===== src/rtl/fifo_pkg.sv =====
// Shared async-FIFO package: pointer width default and Gray/binary helpers.
// The helpers work on a wide word. Callers zero-extend their pointer into it
// and cast the result back down. Zero upper bits leave both conversions
// correct for any pointer width up to FIFO_PTR_MAX.
package fifo_pkg;

  localparam int FIFO_PTR_WIDTH_DEF = 4;
  localparam int FIFO_PTR_MAX       = 32;

  typedef logic [FIFO_PTR_MAX-1:0] ptr_word_t;

  function automatic ptr_word_t bin2gray(input ptr_word_t bin);
    return bin ^ (bin >> 1);
  endfunction

  // Each binary bit is the XOR of all Gray bits at and above it.
  function automatic ptr_word_t gray2bin(input ptr_word_t gray);
    ptr_word_t bin;
    bin = '0;
    bin[FIFO_PTR_MAX-1] = gray[FIFO_PTR_MAX-1];
    for (int i = FIFO_PTR_MAX-2; i >= 0; i--) begin
      bin[i] = bin[i+1] ^ gray[i];
    end
    return bin;
  endfunction

endpackage


===== src/rtl/fifo_sync_nff.sv =====
// N-flop synchronizer for a Gray pointer crossing into this clock domain.
// All stages reset to zero. Stage 0 samples the foreign-domain input.
module fifo_sync_nff #(
  parameter int width  = 4,
  parameter int stages = 2
) (
  input  logic             i_clk,
  input  logic             i_rst_n,
  input  logic [width-1:0] i_d,
  output logic [width-1:0] o_q
);

  logic [stages-1:0][width-1:0] r_sync;

  // Shift the sampled pointer one stage deeper on every clock.
  always_ff @(posedge i_clk or negedge i_rst_n) begin
    if (!i_rst_n) r_sync <= '0;
    else          r_sync <= {r_sync[stages-2:0], i_d};
  end

  assign o_q = r_sync[stages-1];

endmodule


===== src/rtl/fifo_wptr_full.sv =====
// Write-side pointer and full-flag logic of the async FIFO (w_clk domain).
// The binary and Gray write pointers update together, so they never disagree.
// Full, almost-full and level come from registers and the synchronized read
// pointer only. A stale read pointer can make them pessimistic, never optimistic.
module fifo_wptr_full
  import fifo_pkg::*;
#(
  parameter int ptr_width   = FIFO_PTR_WIDTH_DEF,
  parameter int sync_stages = 2,
  parameter int af_margin   = 1
) (
  input  logic                 w_clk,
  input  logic                 w_rst_n,
  input  logic                 w_inc,
  input  logic [ptr_width-1:0] gray_r_ptr,
  input  logic                 w_ovf_clr,
  output logic                 w_en,
  output logic [ptr_width-2:0] w_addr,
  output logic [ptr_width-1:0] gray_w_ptr,
  output logic                 w_full,
  output logic                 w_almost_full,
  output logic [ptr_width-1:0] w_count,
  output logic                 w_overflow
);

  localparam int DEPTH = 1 << (ptr_width-1);

  typedef logic [ptr_width-1:0] ptr_t;

  // Full when the write pointer is one lap ahead. In Gray code this means
  // the top two bits are inverted and the remaining bits are equal.
  localparam ptr_t FULL_MASK = ptr_t'(3) << (ptr_width-2);
  localparam ptr_t AF_LEVEL  = ptr_t'(DEPTH - af_margin);

  ptr_t r_w_ptr;
  ptr_t r_gray_w_ptr;
  logic r_overflow;

  ptr_t w_sync_r_ptr;
  ptr_t w_rd_bin;
  ptr_t w_ptr_nxt;
  ptr_t w_gray_nxt;
  ptr_t w_level;
  logic w_is_full;
  logic w_accept;

  fifo_sync_nff #(
    .width  (ptr_width),
    .stages (sync_stages)
  ) u_sync_r_ptr (
    .i_clk   (w_clk),
    .i_rst_n (w_rst_n),
    .i_d     (gray_r_ptr),
    .o_q     (w_sync_r_ptr)
  );

  assign w_ptr_nxt  = r_w_ptr + ptr_t'(1);
  assign w_gray_nxt = ptr_t'(bin2gray(ptr_word_t'(w_ptr_nxt)));
  assign w_rd_bin   = ptr_t'(gray2bin(ptr_word_t'(w_sync_r_ptr)));
  assign w_level    = r_w_ptr - w_rd_bin;
  assign w_is_full  = (r_gray_w_ptr == (w_sync_r_ptr ^ FULL_MASK));
  assign w_accept   = w_inc && !w_is_full;

  // Advance the binary and Gray pointers together on every accepted write.
  always_ff @(posedge w_clk or negedge w_rst_n) begin
    if (!w_rst_n) begin
      r_w_ptr      <= '0;
      r_gray_w_ptr <= '0;
    end else if (w_accept) begin
      r_w_ptr      <= w_ptr_nxt;
      r_gray_w_ptr <= w_gray_nxt;
    end
  end

  // Sticky overflow. A refused write takes priority over a same-cycle clear.
  always_ff @(posedge w_clk or negedge w_rst_n) begin
    if (!w_rst_n)                r_overflow <= 1'b0;
    else if (w_inc && w_is_full) r_overflow <= 1'b1;
    else if (w_ovf_clr)          r_overflow <= 1'b0;
  end

  // Keep the write strobe low for the whole time reset is held, even with
  // w_inc asserted, so the memory sees no write during reset.
  assign w_en          = w_accept && w_rst_n;
  assign w_addr        = r_w_ptr[ptr_width-2:0];
  assign gray_w_ptr    = r_gray_w_ptr;
  assign w_full        = w_is_full;
  assign w_count       = w_level;
  assign w_almost_full = (w_level >= AF_LEVEL);
  assign w_overflow    = r_overflow;

endmodule


===== config.mk =====
export PLATFORM = asap7
export DESIGN_NAME = fifo_wptr_full
export DESIGN_NICKNAME = d
export VERILOG_FILES = /design/src/rtl/fifo_pkg.sv /design/src/rtl/fifo_sync_nff.sv /design/src/rtl/fifo_wptr_full.sv
export SDC_FILE = /design/constraint.sdc
export NUM_CORES = 1
export LEC_CHECK = 0
export ABC_AREA = 1
export BUFFER_PORTS_ARGS = -buffer_cell BUFx2_ASAP7_75t_R
export CAP_MARGIN = 30
export CORE_ASPECT_RATIO = 1.5
export CORE_UTILIZATION = 33
export CORNER = BC
export CTS_CLUSTER_DIAMETER = 20
export CTS_CLUSTER_SIZE = 30
export DETAILED_ROUTE_END_ITERATION = 10
export SLEW_MARGIN = 20
export SYNTH_ARGS = -nofsm -noshare
export SYNTH_HDL_FRONTEND = slang
export SYNTH_SLANG_ARGS = --single-unit

===== constraint.sdc =====
# times in ps, capacitances in fF
create_clock -name w_clk -period 360 [get_ports w_clk]
set_input_delay 18 -clock w_clk [delete_from_list [all_inputs] [get_ports w_clk]]
set_output_delay 18 -clock w_clk [all_outputs]
set_load 1 [all_outputs]

## Word-level counts from Yosys, hierarchy flattened

Cells that the tools add are included.

| storage, ports and cells | value |
|---|---|
| register bits | 17 |
| input port bits | 8 |
| word-level logic and storage cells | 21 |
| output and inout bits | 15 |

| operators by class | value |
|---|---|
| order comparisons | 1 |
| reduce and logical (&&, ||, !) cells | 5 |
| eq/ne operators | 1 |
| add/subtract/negate cells | 2 |
| bitwise logic cells | 5 |
| mux-type cells | 2 |

Operators with widths:

| kind | number |
|---|---|
| adder 4 x 1 -> 4 bit (second input constant) | 1 |
| == test 4 bit | 1 |
| greater-or-equal comparator 4 x 3 -> 1 bit (second input constant) | 1 |
| subtractor 4 bit | 1 |
| bitwise XOR 4 x 3 -> 4 bit | 1 |
| logical AND 1 bit | 3 |
| bitwise XOR 1 bit | 3 |
| two-way mux 1 bit | 2 |
| inverter 2 bit | 1 |
| nonzero test 2 bit | 1 |
| logical NOT 1 bit | 1 |

## Depth between registers and ports, before layout

Gate-level depths: netlist of run 1.

| logic depth | value |
|---|---|
| depth after elaboration | 5 |
| depth in mapped cells | 9 |
| depth with buffers taken out | 8 |

## Hierarchy

From an unflattened synthesis of run 1, not the netlist that was laid out.

| second synthesis, totals | value |
|---|---|
| cells, all modules | 101 |
| area total of the unflattened synthesis | 14.857 um2 |

Modules (own cells, without submodules):

| module | instances | cells an instance | area an instance (um2) | sequential area each (um2) |
|---|---|---|---|---|
| fifo_wptr_full | 1 | 80 | 10.906 | 3.033 |
| fifo_sync_nff | 1 | 21 | 3.951 | 3.033 |

## Least setup slack after synthesis of run 1

Ideal clock, no wire load.

| timing | value |
|---|---|
| kind | reg-to-output |
| start point | register u_sync_r_ptr.r_sync (netlist bit u_sync_r_ptr.o_q[2]) |
| end point | output port w_almost_full |
| required time | 342.0 ps |
| cell stages (with the launch flop) | 8 |
| data arrival time | 213.6 ps |
| slack | 128.4 ps |
| buffers on the path | 0 |
| cells stage by stage | DFFASRHQNx1 -> XOR2x2 -> NOR2x1 -> OAI21x1 -> AOI21x1 -> FAx1 -> NAND3x1 -> OAI21x1 |

| between the ends | value |
|---|---|
| longest elaborated chain between the ends | 5 |

Ends and longest elaborated chain:

| what | RTL line | RTL |
|---|---|---|
| from (decl) | fifo_sync_nff.sv:13 | `logic [stages-1:0][width-1:0] r_sync;` |
| from (signal assigned) | fifo_sync_nff.sv:18 | `else r_sync <= {r_sync[stages-2:0], i_d};` |
| bitwise XOR 1 bit (*) (2 in series) | fifo_pkg.sv:22 | `bin[i] = bin[i+1] ^ gray[i];` |
| bitwise XOR 1 bit | fifo_pkg.sv:22 |  |
| subtractor 4 bit (*) | fifo_wptr_full.sv:60 | `assign w_level = r_w_ptr - w_rd_bin;` |
| via w_count[1] | fifo_wptr_full.sv:22 | `output logic [ptr_width-1:0] w_count,` |
| greater-or-equal comparator 4 x 3 -> 1 bit (*) | fifo_wptr_full.sv:89 | `assign w_almost_full = (w_level >= AF_LEVEL);` |
| to (decl) | fifo_wptr_full.sv:21 | `output logic w_almost_full,` |

Mark *: on every way through the listed nets, which the timed path passes. The rest lies on a longest branch.

## Final worst setup path of run 1

| timing | value |
|---|---|
| start point | register u_sync_r_ptr.r_sync (netlist bit u_sync_r_ptr.o_q[1]) |
| end point | output port w_almost_full |

| between the ends | value |
|---|---|
| longest elaborated chain between the ends | 4 |

Ends and longest elaborated chain:

| what | RTL line |
|---|---|
| bitwise XOR 1 bit (*) | fifo_pkg.sv:22 |
| bitwise XOR 1 bit | fifo_pkg.sv:22 |
| subtractor 4 bit (*) | fifo_wptr_full.sv:60 |
| greater-or-equal comparator 4 x 3 -> 1 bit (*) | fifo_wptr_full.sv:89 |

Mark *: on every way between the ends. The rest lies on a longest branch, timed or not.

==> impl_metrics.sql, run 1 <==
INSERT INTO impl_metrics (metric_group, metric, value, unit) VALUES
('synthesis', 'synth_area', '14.9', 'µm²'),
('final_layout', 'design.final.nets', '162', ''),
('timing', 'finalSetupViolations', '0', ''),
('pwr', 'static-leakage-power', '9.53', 'nW'),
('die', 'placeableCoreArea', '44.2', 'µm²'),
('clocking', 'clock_tree.htree_level_count', '1', ''),
('timing', 'clk_skew', '2.24', 'ps'),
('timing', 'worst_slew_pin_slew', '65.2', 'ps'),
('critical_path', 'end_kind', 'output pin', ''),
('grt', 'grt.overflow.total', '0', ''),
('timing', 'tns', '0', 'ps'),
('synthesis', 'synth.yosys.warnings', '1', ''),
('final_layout', 'multi_input_area', '7.60', 'µm²'),
('synthesis', 'synth_top_cells_by_count', '19 x INVx1, 16 x DFFASRHQNx1, 13 x NOR2x1, 6 x OAI21x1, 6 x XOR2x2', ''),
('final_layout', 'post-route-util', '45.1', '%'),
('drt', 'postRouteAntennaNets', '0', ''),
('drt', 'vias', '946', ''),
('critical_path', 'timing.critical_path.fanout_max', '7', ''),
('drt', 'initialDrtViolationCount', '19', ''),
('final_layout', 'regArea', '6.07', 'µm²'),
('timing', 'maxClockFrequency', '3.42', 'GHz'),
('critical_path', 'cp_data_arrival_time', '274', 'ps'),
('pwr', 'seq_power_share', '28.8', '%'),
('critical_path', 'worstSetupStartpointType', 'register', ''),
('die', 'io_pins', '23', ''),
('critical_path', 'internal_reg_to_reg_setup_slack', '151', 'ps'),
('synthesis', 'synth_top_area_share', '40.6', '%'),
('min_path', 'min_to', 'u_sync_r_ptr.r_sync[1]$_DFF_PN0_', ''),
('synthesis', 'synth_simple_gate_area_share', '20.1', '%'),
('synthesis', 'primary_ff_master_synth', 'DFFASRHQNx1', ''),
('synthesis', 'share_of_synthesized_registers_carrying_an_async_set_or_reset', '100', '%'),
('place', 'place.detailed.instances', '196', ''),
('die', 'count_of_standard_cell_rows', '30', ''),
('final_layout', 'area.growth.synth_to_final', '33.4', '%'),
('synthesis', 'synth.largest_area_cell', 'DFFASRHQNx1', ''),
('min_path', 'hold_path.startpoint', 'gray_r_ptr[1]', ''),
('drt', 'drt_pre_antenna_iters', '2', ''),
('critical_path', 'worst_r2r_path_depth', '7', ''),
('final_layout', 'stdcell_count', '212', ''),
('final_layout', 'n_fill_cell', '243', ''),
('status', 'status', 'finished clean', ''),
('drt', 'route.detailed.vias_per_inst', '4.46', ''),
('synthesis', 'ys_seq_elements', '16', ''),
('run', 'cap_viol_max_count', '0', ''),
('place', 'dp_hpwl', '206', 'µm'),
('pwr', 'switching_part_of_the_total', '41.4', '%'),
('timing', 'final-max-slew-violation-count', '0', ''),
('min_path', 'worst_hold_path_type', 'input port to register', ''),
('clocking', 'clkTransAtPathRegs', '20', 'ps'),
('pwr', 'cell_internal_pwr', '0.228', 'mW'),
('drt', 'routedWlPerCell', '1.13', 'µm'),
('clocking', 'post_cts_resized', '0', ''),
('grt', 'grt_pass1_wl', '418', 'µm'),
('synthesis', 'post_synth_main_area_contributors', 'DFFASRHQNx1 41%, NOR2x1 7.6%, XOR2x2 6.4%, XOR2x1 5.9%, INVx1 5.6%', ''),
('timing', 'rsz0062_at_grt', 'no', ''),
('pwr', 'peak_ir_drop_on_the_vdd_network', '0.00877', 'V'),
('timing', 'slew_headroom', '79.6', '%'),
('final_layout', 'diodes', '0', ''),
('synthesis', 'synth_most_common_cell', 'INVx1', ''),
('pwr', 'fin_total_pwr', '0.390', 'mW'),
('clocking', 'num_cts_buffers', '3', ''),
('place', 'placement.setup.worst_slack', '104', 'ps'),
('grt', 'first_global_vias', '1019', ''),
('critical_path', 'worstReg2RegStart', 'u_sync_r_ptr.o_q[1]$_DFF_PN0_', ''),
('clocking', 'clock_tree.buffer_depth', '2', ''),
('synthesis', 'synth_compound_area_share', '13.8', '%'),
('min_path', 'min_delay_path_depth', '3', ''),
('timing', 'final_min_period_over_clock_period', '81.2', '%'),
('clocking', 'tritoncts', 'built', ''),
('timing', 'setup_slack', '67.8', 'ps'),
('die', 'chipWidth', '7.49', 'µm');
==> state kept, by name, summed over array words and instances, names as in the netlist <==
signal and count:
u_sync_r_ptr.r_sync 4, gray_w_ptr 3, w_overflow 1, u_sync_r_ptr.o_q 4, r_w_ptr 4
==> final cells by class <==
| cell class | instances | share of cell area (%) |
|---|---|---|
| Sequential cell | 16 | 30.4 |
| Multi-Input combinational cell | 61 | 38.1 |
| Tie cell | 16 | 3.51 |
| Timing Repair Buffer | 34 | 12.4 |
| Tap cell | 60 | 8.78 |
| Inverter | 21 | 4.75 |
| Clock buffer | 4 | 1.98 |
==> worst max-delay path: stages (launching register included) <==
cell	delay, ps
DFFASRHQNx1	69
INVx1	32
NOR2x1	16
OAI21x1	13
AOI21x1	14
FAx1	49
NAND3x1	23
OAI21x1	10
BUFx2	15
==> layout by cell type, fill, tap and decap left out, types with 2 or more instances in the layout <==
cell type,count
DFFASRHQNx1,16
AND2x2,2
OA21x2,2
XNOR2x2,2
BUFx2,37
NAND2x1,4
INVx1,19
NOR2x2,2
XOR2x1,5
NOR2x1,13
AO21x1,5
XOR2x2,6
INVx2,2
OAI21x1,6
AOI21x1,5
NAND2x2,3
TIEHIx1,16
==> power by group through the flow <==
stage               combinational, mW  sequential [mW]  clock, mW
detailed placement              0.231            0.115          0
global route                    0.243            0.114     0.0476
finish                          0.232            0.112     0.0451
floorplan                       0.188            0.106          0
CTS                             0.235            0.113     0.0453
global placement                0.228            0.115          0
==> through the flow <==
step	area [µm²]	hold WS, ps
global route	19.9	4.41
global placement	18.7	19.1
finish	19.9	5.84
detailed placement	18.7	19.2
floorplan	15.6	1.10
CTS	19.9	0.900
==> repair_timing <==
action | CTS | global route
setup buffers | 0 | 0
hold endpoints to repair | 21 | 2
hold buffers | 11 | 1
setup endpoints to repair | 0 | 0
==> logic make-up (layout without fill, tap and decap cells) <==
family / Yosys count / count (layout)
buf+inv: 23 / 59
xor+xnor: 14 / 14
other cells: 1 / 16
flops: 16 / 16
simple gates: 27 / 27
compound gates: 19 / 19
fa+ha+maj: 1 / 1
==> layer usage <==
layer / GRT usage, % / share of wire [%] / wire length [µm]
M3: 10.1 / 56 / 135
M5: 2.50 / 5.8 / 14
M4: 1.69 / 6.7 / 16
M2: 6.58 / 30 / 73
M6: 0 / 0 / 0
M7: 0 / 0 / 0
==> worst max path at each step <==
stage / from / to / slack (ps) / cells past startpoint
after detailed placement: u_sync_r_ptr.o_q[1]$_DFF_PN0_ / w_almost_full / 104 / 8
after floorplan: u_sync_r_ptr.o_q[2]$_DFF_PN0_ / w_almost_full / 128 / 7
final: u_sync_r_ptr.o_q[1]$_DFF_PN0_ / w_almost_full / 68 / 8
after global routing: u_sync_r_ptr.o_q[1]$_DFF_PN0_ / w_almost_full / 59 / 8
after CTS: u_sync_r_ptr.o_q[1]$_DFF_PN0_ / w_almost_full / 66 / 8
after global placement: u_sync_r_ptr.o_q[1]$_DFF_PN0_ / w_almost_full / 111 / 8
No activity file was read; power rests on OpenSTA's default activity.
==> inputs of run 2 (changes only) <==
==> constraint.sdc (replaced) <==
# times in ps, capacitances in fF
create_clock -name w_clk -period 240 [get_ports w_clk]
set_input_delay 12 -clock w_clk [delete_from_list [all_inputs] [get_ports w_clk]]
set_output_delay 12 -clock w_clk [all_outputs]
set_load 1 [all_outputs]
==> run 2 against run 1 <==
  * The run now ends with negative setup slack unresolved
  * Clock skew barely moved
  * Via count rose by 2.7%
  * Sequential power rose by 42%
  * Core utilization rose by 2.5 points
  * Global-route usage rose by 0.23 points
  * First-iteration DRC count rose by 26%
  * Clock-buffer cell count did not move
  * Wire length rose by 6.7%
  * Register-to-register slack got worse by 120 ps
  * Setup slack got worse by 83 ps
  * Critical path depth rose by 1
==> impl_metrics.sql, run 2 (synthesis gave the netlist of run 1 again) <==
INSERT INTO impl_metrics (metric_group, metric, value, unit) VALUES
('status', 'status', 'complete, but fails checks', ''),
('status', 'failed_checks', 'negative setup slack', ''),
('final_layout', 'n_fill_cell', '239', ''),
('min_path', 'min_delay_path_depth', '4', ''),
('drt', 'drt_pre_antenna_iters', '2', ''),
('critical_path', 'crit_buf_inv', '2', ''),
('drt', 'initialDrtViolationCount', '24', ''),
('final_layout', 'final_cell_mix', '39 x BUFx2, 19 x INVx1, 16 x DFFASRHQNx1, 16 x TIEHIx1, 13 x NOR2x1', ''),
('critical_path', 'crit_path_cell_trace', 'XOR2x2, NOR2x1, OAI21x1, AOI21x1, FAx1, BUFx3, NAND3x1, OAI21x1, BUFx3', ''),
('timing', 'worst_slew_pin_slew', '51.3', 'ps'),
('place', 'place_congestion', '0.486', ''),
('place', 'dp_hpwl', '204', 'µm'),
('timing', 'final_min_period_over_clock_period', '106', '%'),
('timing', 'clk_skew', '2.26', 'ps'),
('die', 'chipWidth', '7.49', 'µm'),
('grt', 'grt_pass1_wl', '442', 'µm'),
('final_layout', 'diodes', '0', ''),
('grt', 'grt_max_degree', '17', ''),
('grt', 'grt.overflow.total', '0', ''),
('critical_path', 'worstReg2RegEnd', 'r_w_ptr[3]$_DFFE_PN0P_', ''),
('grt', 'first_global_vias', '1011', ''),
('timing', 'finalSetupViolations', '1', ''),
('timing', 'final-max-slew-violation-count', '0', ''),
('die', 'placeableCoreArea', '44.2', 'µm²'),
('critical_path', 'internal_reg_to_reg_setup_slack', '33', 'ps'),
('final_layout', 'stdcell_count', '225', ''),
('clocking', 'clock_tree.htree_level_count', '1', ''),
('timing', 'rsz0062_at_grt', 'yes', ''),
('die', 'die_h', '10.2', 'µm'),
('die', 'count_of_standard_cell_rows', '30', ''),
('critical_path', 'timing.critical_path.fanout_max', '5', ''),
('min_path', 'min_to', 'w_overflow$_DFFE_PN0P_', ''),
('place', 'port_buffers', '22', ''),
('clocking', 'clock-sinks', '16', ''),
('pwr', 'peak_ir_drop_on_the_vdd_network', '0.0115', 'V'),
('clocking', 'cts_root_buffer', 'BUFx2', ''),
('die', 'initial_utilization', '33.8', '%'),
('final_layout', 'area.growth.synth_to_final', '40.8', '%'),
('critical_path', 'worst_path_largest_cell_delay', '51', 'ps'),
('critical_path', 'worst_r2r_path_depth', '8', ''),
('clocking', 'clkTransAtPathRegs', '21', 'ps'),
('critical_path', 'crit_type', 'register to output pin', ''),
('clocking', 'clock_tree.buffer_depth', '2', ''),
('grt', 'gr-usage-all-layers', '4.53', '%'),
('drt', 'postRouteAntennaNets', '0', ''),
('drt', 'route.detailed.vias_per_inst', '4.32', ''),
('critical_path', 'worstSetupStartpointType', 'register', ''),
('drt', 'drt-total-wl', '256', 'µm'),
('min_path', 'hold_path.startpoint', 'w_ovf_clr', ''),
('place', 'placed_area', '19.0', 'µm²'),
('min_path', 'worst_hold_path_type', 'input port to register', ''),
('run', 'cap_viol_max_count', '0', ''),
('timing', 'hold_viol', '0', ''),
('final_layout', 'finish.instance_area', '21.0', 'µm²'),
('critical_path', 'timing.critical_path.max_delay_family', 'flip-flops', ''),
('clocking', 'clock_insertion_delay_at_the_later_pin_of_the_skew_report', '32', 'ps'),
('critical_path', 'crit_required', '228', 'ps'),
('clocking', 'tritoncts', 'built', ''),
('final_layout', 'design.final.nets', '175', ''),
('final_layout', 'final_layout_size_suffix_gt1_share', '43.0', '%'),
('clocking', 'num_cts_buffers', '3', ''),
('timing', 'final_period_minus_worst_setup_slack', '255', 'ps'),
('critical_path', 'end_kind', 'output pin', ''),
('die', 'die_area', '76.7', 'µm²'),
('pwr', 'fin_total_pwr', '0.612', 'mW'),
('drt', 'drc_violations_left', '0', ''),
('pwr', 'p_per_area', '29100', 'nW/µm²'),
('critical_path', 'timing.critical_path.slowest_stage_cell', 'DFFASRHQNx1', ''),
('place', 'place.detailed.instances', '200', ''),
('pwr', 'static-leakage-power', '10.3', 'nW'),
('critical_path', 'cp_data_arrival_time', '243', 'ps'),
('die', 'io_pins', '23', ''),
('drt', 'vias', '972', ''),
('final_layout', 'most_common_cell_after_layout_fill_and_taps_aside', 'BUFx2', ''),
('timing', 'slew_headroom', '84.0', '%'),
('drt', 'routedWlPerCell', '1.14', 'µm'),
('critical_path', 'worstReg2RegStart', 'u_sync_r_ptr.o_q[3]$_DFF_PN0_', ''),
('timing', 'setup_slack', '-14.9', 'ps'),
('timing', 'maxClockFrequency', '3.92', 'GHz');
==> run 2: worst max path at each step <==
stage               slack (ps)  depth (start not counted)                     startpoint            end
finish                     -15                          9  u_sync_r_ptr.o_q[3]$_DFF_PN0_  w_almost_full
global route               -26                          9  u_sync_r_ptr.o_q[2]$_DFF_PN0_  w_almost_full
CTS                        -20                          9  u_sync_r_ptr.o_q[2]$_DFF_PN0_  w_almost_full
detailed placement           4                          8  u_sync_r_ptr.o_q[3]$_DFF_PN0_  w_almost_full
global placement            11                          8  u_sync_r_ptr.o_q[3]$_DFF_PN0_  w_almost_full
floorplan                   14                          7  u_sync_r_ptr.o_q[2]$_DFF_PN0_  w_almost_full
==> run 2: power by group <==
part	internal, mW	total (mW)	switching [mW]
sequential	0.128	0.159	0.0301
combinational	0.201	0.386	0.185
clock	0.0356	0.0675	0.0319
total	0.365	0.612	0.247
==> run 2: through the flow <==
step,hold WS [ps],util [%],setup slack (ps),setup TNS [ps]
detailed placement,13.2,43.0,3.86,0
floorplan,-4.90,-,14.4,0
CTS,0.0657,47.2,-20.4,-20.4
global route,5.39,47.6,-25.9,-41.1
finish,6.28,47.6,-14.9,-14.9
global placement,13.1,43.0,11.0,0
==> run 2: repair_timing <==
| action | in CTS | in global routing |
|---|---|---|
| setup endpoints to repair | 3 | 4 |
| pin swaps | 6 | 6 |
| gates resized for setup | 1 | 1 |
| hold buffers | 15 | 1 |
| endpoints found under the hold margin | 21 | 1 |
| setup buffers | 4 | 1 |
| cloned | 0 | 0 |
==> run 2: routing by layer <==
layer | part of all wire (%) | wire, µm | global-route usage, % | vias up
M1 | - | - | - | 401
M2 | 30 | 76 | 7.31 | 519
M3 | 58 | 149 | 10.7 | 38
M4 | 7.0 | 18 | 1.69 | 14
M5 | 4.7 | 12 | 2.11 | 0
M6 | 0 | 0 | 0 | 0
M7 | 0 | 0 | 0 | -
==> run 2: worst reg2reg max path: stages, from the launching register on <==
cell and delay, ps:
DFFASRHQNx1 51, BUFx3 19, XNOR2x2 32, NOR3x2 15, NOR2x2 19, NAND2x2 18
NOR2x2 13, NAND2x2 10, XOR2x1 16
==> run 2: area by class of cell <==
class | count | area (µm²) | area share, %
tap | 60 | 1.75 | 8.32
multi-input combinational | 61 | 7.60 | 36.1
tie | 16 | 0.700 | 3.33
clock buffer | 4 | 0.394 | 1.87
timing repair buffer | 47 | 3.59 | 17.0
sequential | 16 | 6.07 | 28.8
inverter | 21 | 0.948 | 4.50
==> inputs of run 3 (changes only) <==
--- a/config.mk
+++ b/config.mk
@@ -6,7 +6,7 @@
 export NUM_CORES = 1
 export LEC_CHECK = 0
 export ABC_AREA = 1
-export BUFFER_PORTS_ARGS = -buffer_cell BUFx2_ASAP7_75t_R
+export BUFFER_PORTS_ARGS = -buffer_cell BUFx3_ASAP7_75t_R
 export CAP_MARGIN = 30
 export CORE_ASPECT_RATIO = 1.5
 export CORE_UTILIZATION = 33
==> run 3 against run 2 <==
  * The flow still finishes with violations (negative setup slack)
  * Hold slack got worse by 0.19 ps
  * Critical path type unchanged
  * Register-to-register slack about the same
  * Non-clock buffer count unchanged
  * Cell count unchanged
  * Maximum frequency increased by 0.36%
  * First-iteration DRC count decreased by 88%
  * Core utilization increased by 0.96 points
==> impl_metrics.sql, run 3 (synthesis gave the netlist of run 1 again) <==
INSERT INTO impl_metrics (metric_group, metric, value, unit) VALUES
('final_layout', 'design.final.nets', '175', ''),
('critical_path', 'timing.critical_path.max_delay_family', 'XOR/XNOR gates', ''),
('clocking', 'cts_root_buffer', 'BUFx2', ''),
('clocking', 'clock-sinks', '16', ''),
('grt', 'grt.overflow.total', '0', ''),
('drt', 'drt_pre_antenna_iters', '2', ''),
('timing', 'rsz0062_at_grt', 'yes', ''),
('drt', 'topRoutingLayerUsed', 'M5', ''),
('drt', 'postRouteAntennaNets', '0', ''),
('timing', 'maxClockFrequency', '3.94', 'GHz'),
('pwr', 'static-leakage-power', '10.9', 'nW'),
('timing', 'slew_headroom', '84.5', '%'),
('status', 'failed_checks', 'negative setup slack', ''),
('final_layout', 'finish.instance_area', '21.5', 'µm²'),
('place', 'placed_area', '19.3', 'µm²'),
('timing', 'clk_skew', '2.20', 'ps'),
('timing', 'hold_viol', '0', ''),
('place', 'port_buffers', '22', ''),
('die', 'count_of_standard_cell_rows', '30', ''),
('pwr', 'peak_ir_drop_on_the_vdd_network', '0.0119', 'V'),
('timing', 'final-max-slew-violation-count', '0', ''),
('pwr', 'seq_power_share', '25.3', '%'),
('die', 'placeableCoreArea', '44.2', 'µm²'),
('final_layout', 'area.growth.synth_to_final', '43.6', '%'),
('clocking', 'clock_insertion_delay_at_the_later_pin_of_the_skew_report', '32', 'ps'),
('pwr', 'power_switching', '0.251', 'mW'),
('final_layout', 'final_layout_size_suffix_gt1_share', '44.8', '%'),
('critical_path', 'crit_buf_inv', '2', ''),
('status', 'status', 'complete, but fails checks', ''),
('drt', 'drt-total-wl', '253', 'µm'),
('timing', 'tns', '-14.0', 'ps'),
('pwr', 'switching_part_of_the_total', '39.6', '%'),
('grt', 'grt_pass1_wl', '450', 'µm'),
('final_layout', 'most_common_cell_after_layout_fill_and_taps_aside', 'BUFx3', ''),
('timing', 'worst_slew_pin_slew', '49.7', 'ps'),
('drt', 'route.detailed.vias_per_inst', '4.42', ''),
('pwr', 'share_comb_of_total_power', '64.2', '%'),
('drt', 'drc_violations_left', '0', ''),
('timing', 'final_period_minus_worst_setup_slack', '254', 'ps'),
('clocking', 'clock_tree.htree_level_count', '1', ''),
('min_path', 'worst_hold_path_type', 'input port to register', ''),
('final_layout', 'diodes', '0', ''),
('final_layout', 'final_cell_mix', '31 x BUFx3, 19 x BUFx2, 18 x INVx1', ''),
('drt', 'initialDrtViolationCount', '3', ''),
('critical_path', 'timing.critical_path.slowest_stage_cell', 'DFFASRHQNx1', ''),
('critical_path', 'crit_required', '228', 'ps'),
('critical_path', 'worst_path_largest_cell_delay', '51', 'ps'),
('die', 'die_h', '10.2', 'µm'),
('die', 'chipWidth', '7.49', 'µm'),
('critical_path', 'crit_path_cell_trace', 'XOR2x2, XOR2x1, INVx1, FAx1, XOR2x2, NAND3x1, OAI21x1, BUFx3', ''),
('drt', 'm4_length', '14', 'µm'),
('critical_path', 'crit_type', 'register to output pin', ''),
('pwr', 'clockPowerShare', '10.5', '%'),
('grt', 'first_global_vias', '1048', ''),
('run', 'cap_viol_max_count', '0', ''),
('clocking', 'clkTransAtPathRegs', '20', 'ps'),
('pwr', 'cell_internal_pwr', '0.384', 'mW'),
('timing', 'finalSetupViolations', '1', ''),
('critical_path', 'worstSetupStartpointType', 'register', ''),
('critical_path', 'cp_common_cell', 'XOR2x2', ''),
('drt', 'm3_layer_wire_length_in_the_routed_design', '153', 'µm'),
('die', 'initial_utilization', '33.8', '%'),
('timing', 'setup_slack', '-14.0', 'ps'),
('clocking', 'clock_tree.buffer_depth', '2', ''),
('clocking', 'num_cts_buffers', '3', ''),
('die', 'io_pins', '23', ''),
('critical_path', 'end_kind', 'output pin', ''),
('grt', 'grt_max_degree', '17', ''),
('die', 'die_area', '76.7', 'µm²'),
('pwr', 'p_per_area', '29600', 'nW/µm²'),
('place', 'dp_hpwl', '204', 'µm'),
('place', 'place_congestion', '0.487', ''),
('drt', 'vias', '995', ''),
('drt', 'routedWlPerCell', '1.12', 'µm'),
('timing', 'final_min_period_over_clock_period', '106', '%'),
('critical_path', 'timing.critical_path.fanout_max', '5', ''),
('drt', 'wl_m2', '74', 'µm'),
('grt', 'gr-usage-all-layers', '4.65', '%'),
('critical_path', 'cp_data_arrival_time', '242', 'ps'),
('clocking', 'tritoncts', 'built', '');
-- run 3: cell types whose count changed in the layout (fill, tap and decap cells not counted) --
cell / before / now
NOR2x1: 13 / 11
NOR2x2: 2 / 4
BUFx3: 11 / 31
INVx2: 2 / 3
INVx1: 19 / 18
BUFx2: 39 / 19
-- run 3: per-stage QoR --
step                std cells  setup WS (ps)  power [mW]  utilization, %  hold WS, ps
CTS                       224          -18.4       0.634            48.1         5.30
floorplan                 116           14.4       0.441               -        -4.90
detailed placement        200           6.00       0.548            43.8         12.3
global route              225          -22.7       0.659            48.6         5.98
finish                    225          -14.0       0.635            48.6         6.09
global placement          200           9.68       0.545            43.8         12.2
-- run 3: power groups by stage --
stage | clock, mW | combinational (mW) | sequential (mW)
finish | 0.0665 | 0.407 | 0.161
CTS | 0.0675 | 0.406 | 0.160
global placement | 0 | 0.382 | 0.162
detailed placement | 0 | 0.385 | 0.163
floorplan | 0 | 0.282 | 0.159
global route | 0.0698 | 0.427 | 0.162
-- run 3: timing repair --
| item | in CTS | in global routing |
|---|---|---|
| hold buffers | 16 | 0 |
| pin swaps | 5 | 7 |
| setup endpoints to repair | 3 | 4 |
| hold endpoints to repair | 21 | 0 |
| setup buffers | 4 | 1 |
| resized for setup | 0 | 3 |
-- run 3: area by class of cell --
class | count | area (µm²)
fill | 232 | 22.7
sequential | 16 | 6.07
multi-input combinational | 61 | 7.71
tap | 60 | 1.75
inverter | 21 | 0.962
timing repair buffer | 47 | 3.88
tie | 16 | 0.700
clock buffer | 4 | 0.394
-- run 3: worst paths after layout --
| path | to | startpoint | slack [ps] | depth (start not counted) |
|---|---|---|---|---|
| min in group asynchronous | u_sync_r_ptr.r_sync[3]$_DFF_PN0_ | w_rst_n | 6 | 3 |
| max in group asynchronous | r_w_ptr[2]$_DFFE_PN0P_ | w_rst_n | 221 | 3 |
| max reg2reg | r_w_ptr[3]$_DFFE_PN0P_ | u_sync_r_ptr.o_q[3]$_DFF_PN0_ | 33 | 8 |
| min reg2reg | u_sync_r_ptr.o_q[2]$_DFF_PN0_ | u_sync_r_ptr.r_sync[2]$_DFF_PN0_ | 31 | 1 |
| max | w_almost_full | u_sync_r_ptr.o_q[3]$_DFF_PN0_ | -14 | 8 |
| min | w_overflow$_DFFE_PN0P_ | w_ovf_clr | 6 | 4 |
-- run 3: per-layer routing --
metal  vias to the layer above  GRT usage, %
M7                           -             0
M6                           0             0
M1                         402             -
M3                          31          11.2
M2                         549          7.56
M5                           0          2.06
M4                          13          1.48
-- run 3: worst reg2reg max path, stage by stage, from the launching register on --
cell         delay, ps
DFFASRHQNx1         51
BUFx3               19
XNOR2x2             32
NOR3x2              15
NOR2x2              20
NAND2x2             18
NOR2x2              14
NAND2x2             10
XOR2x1              16
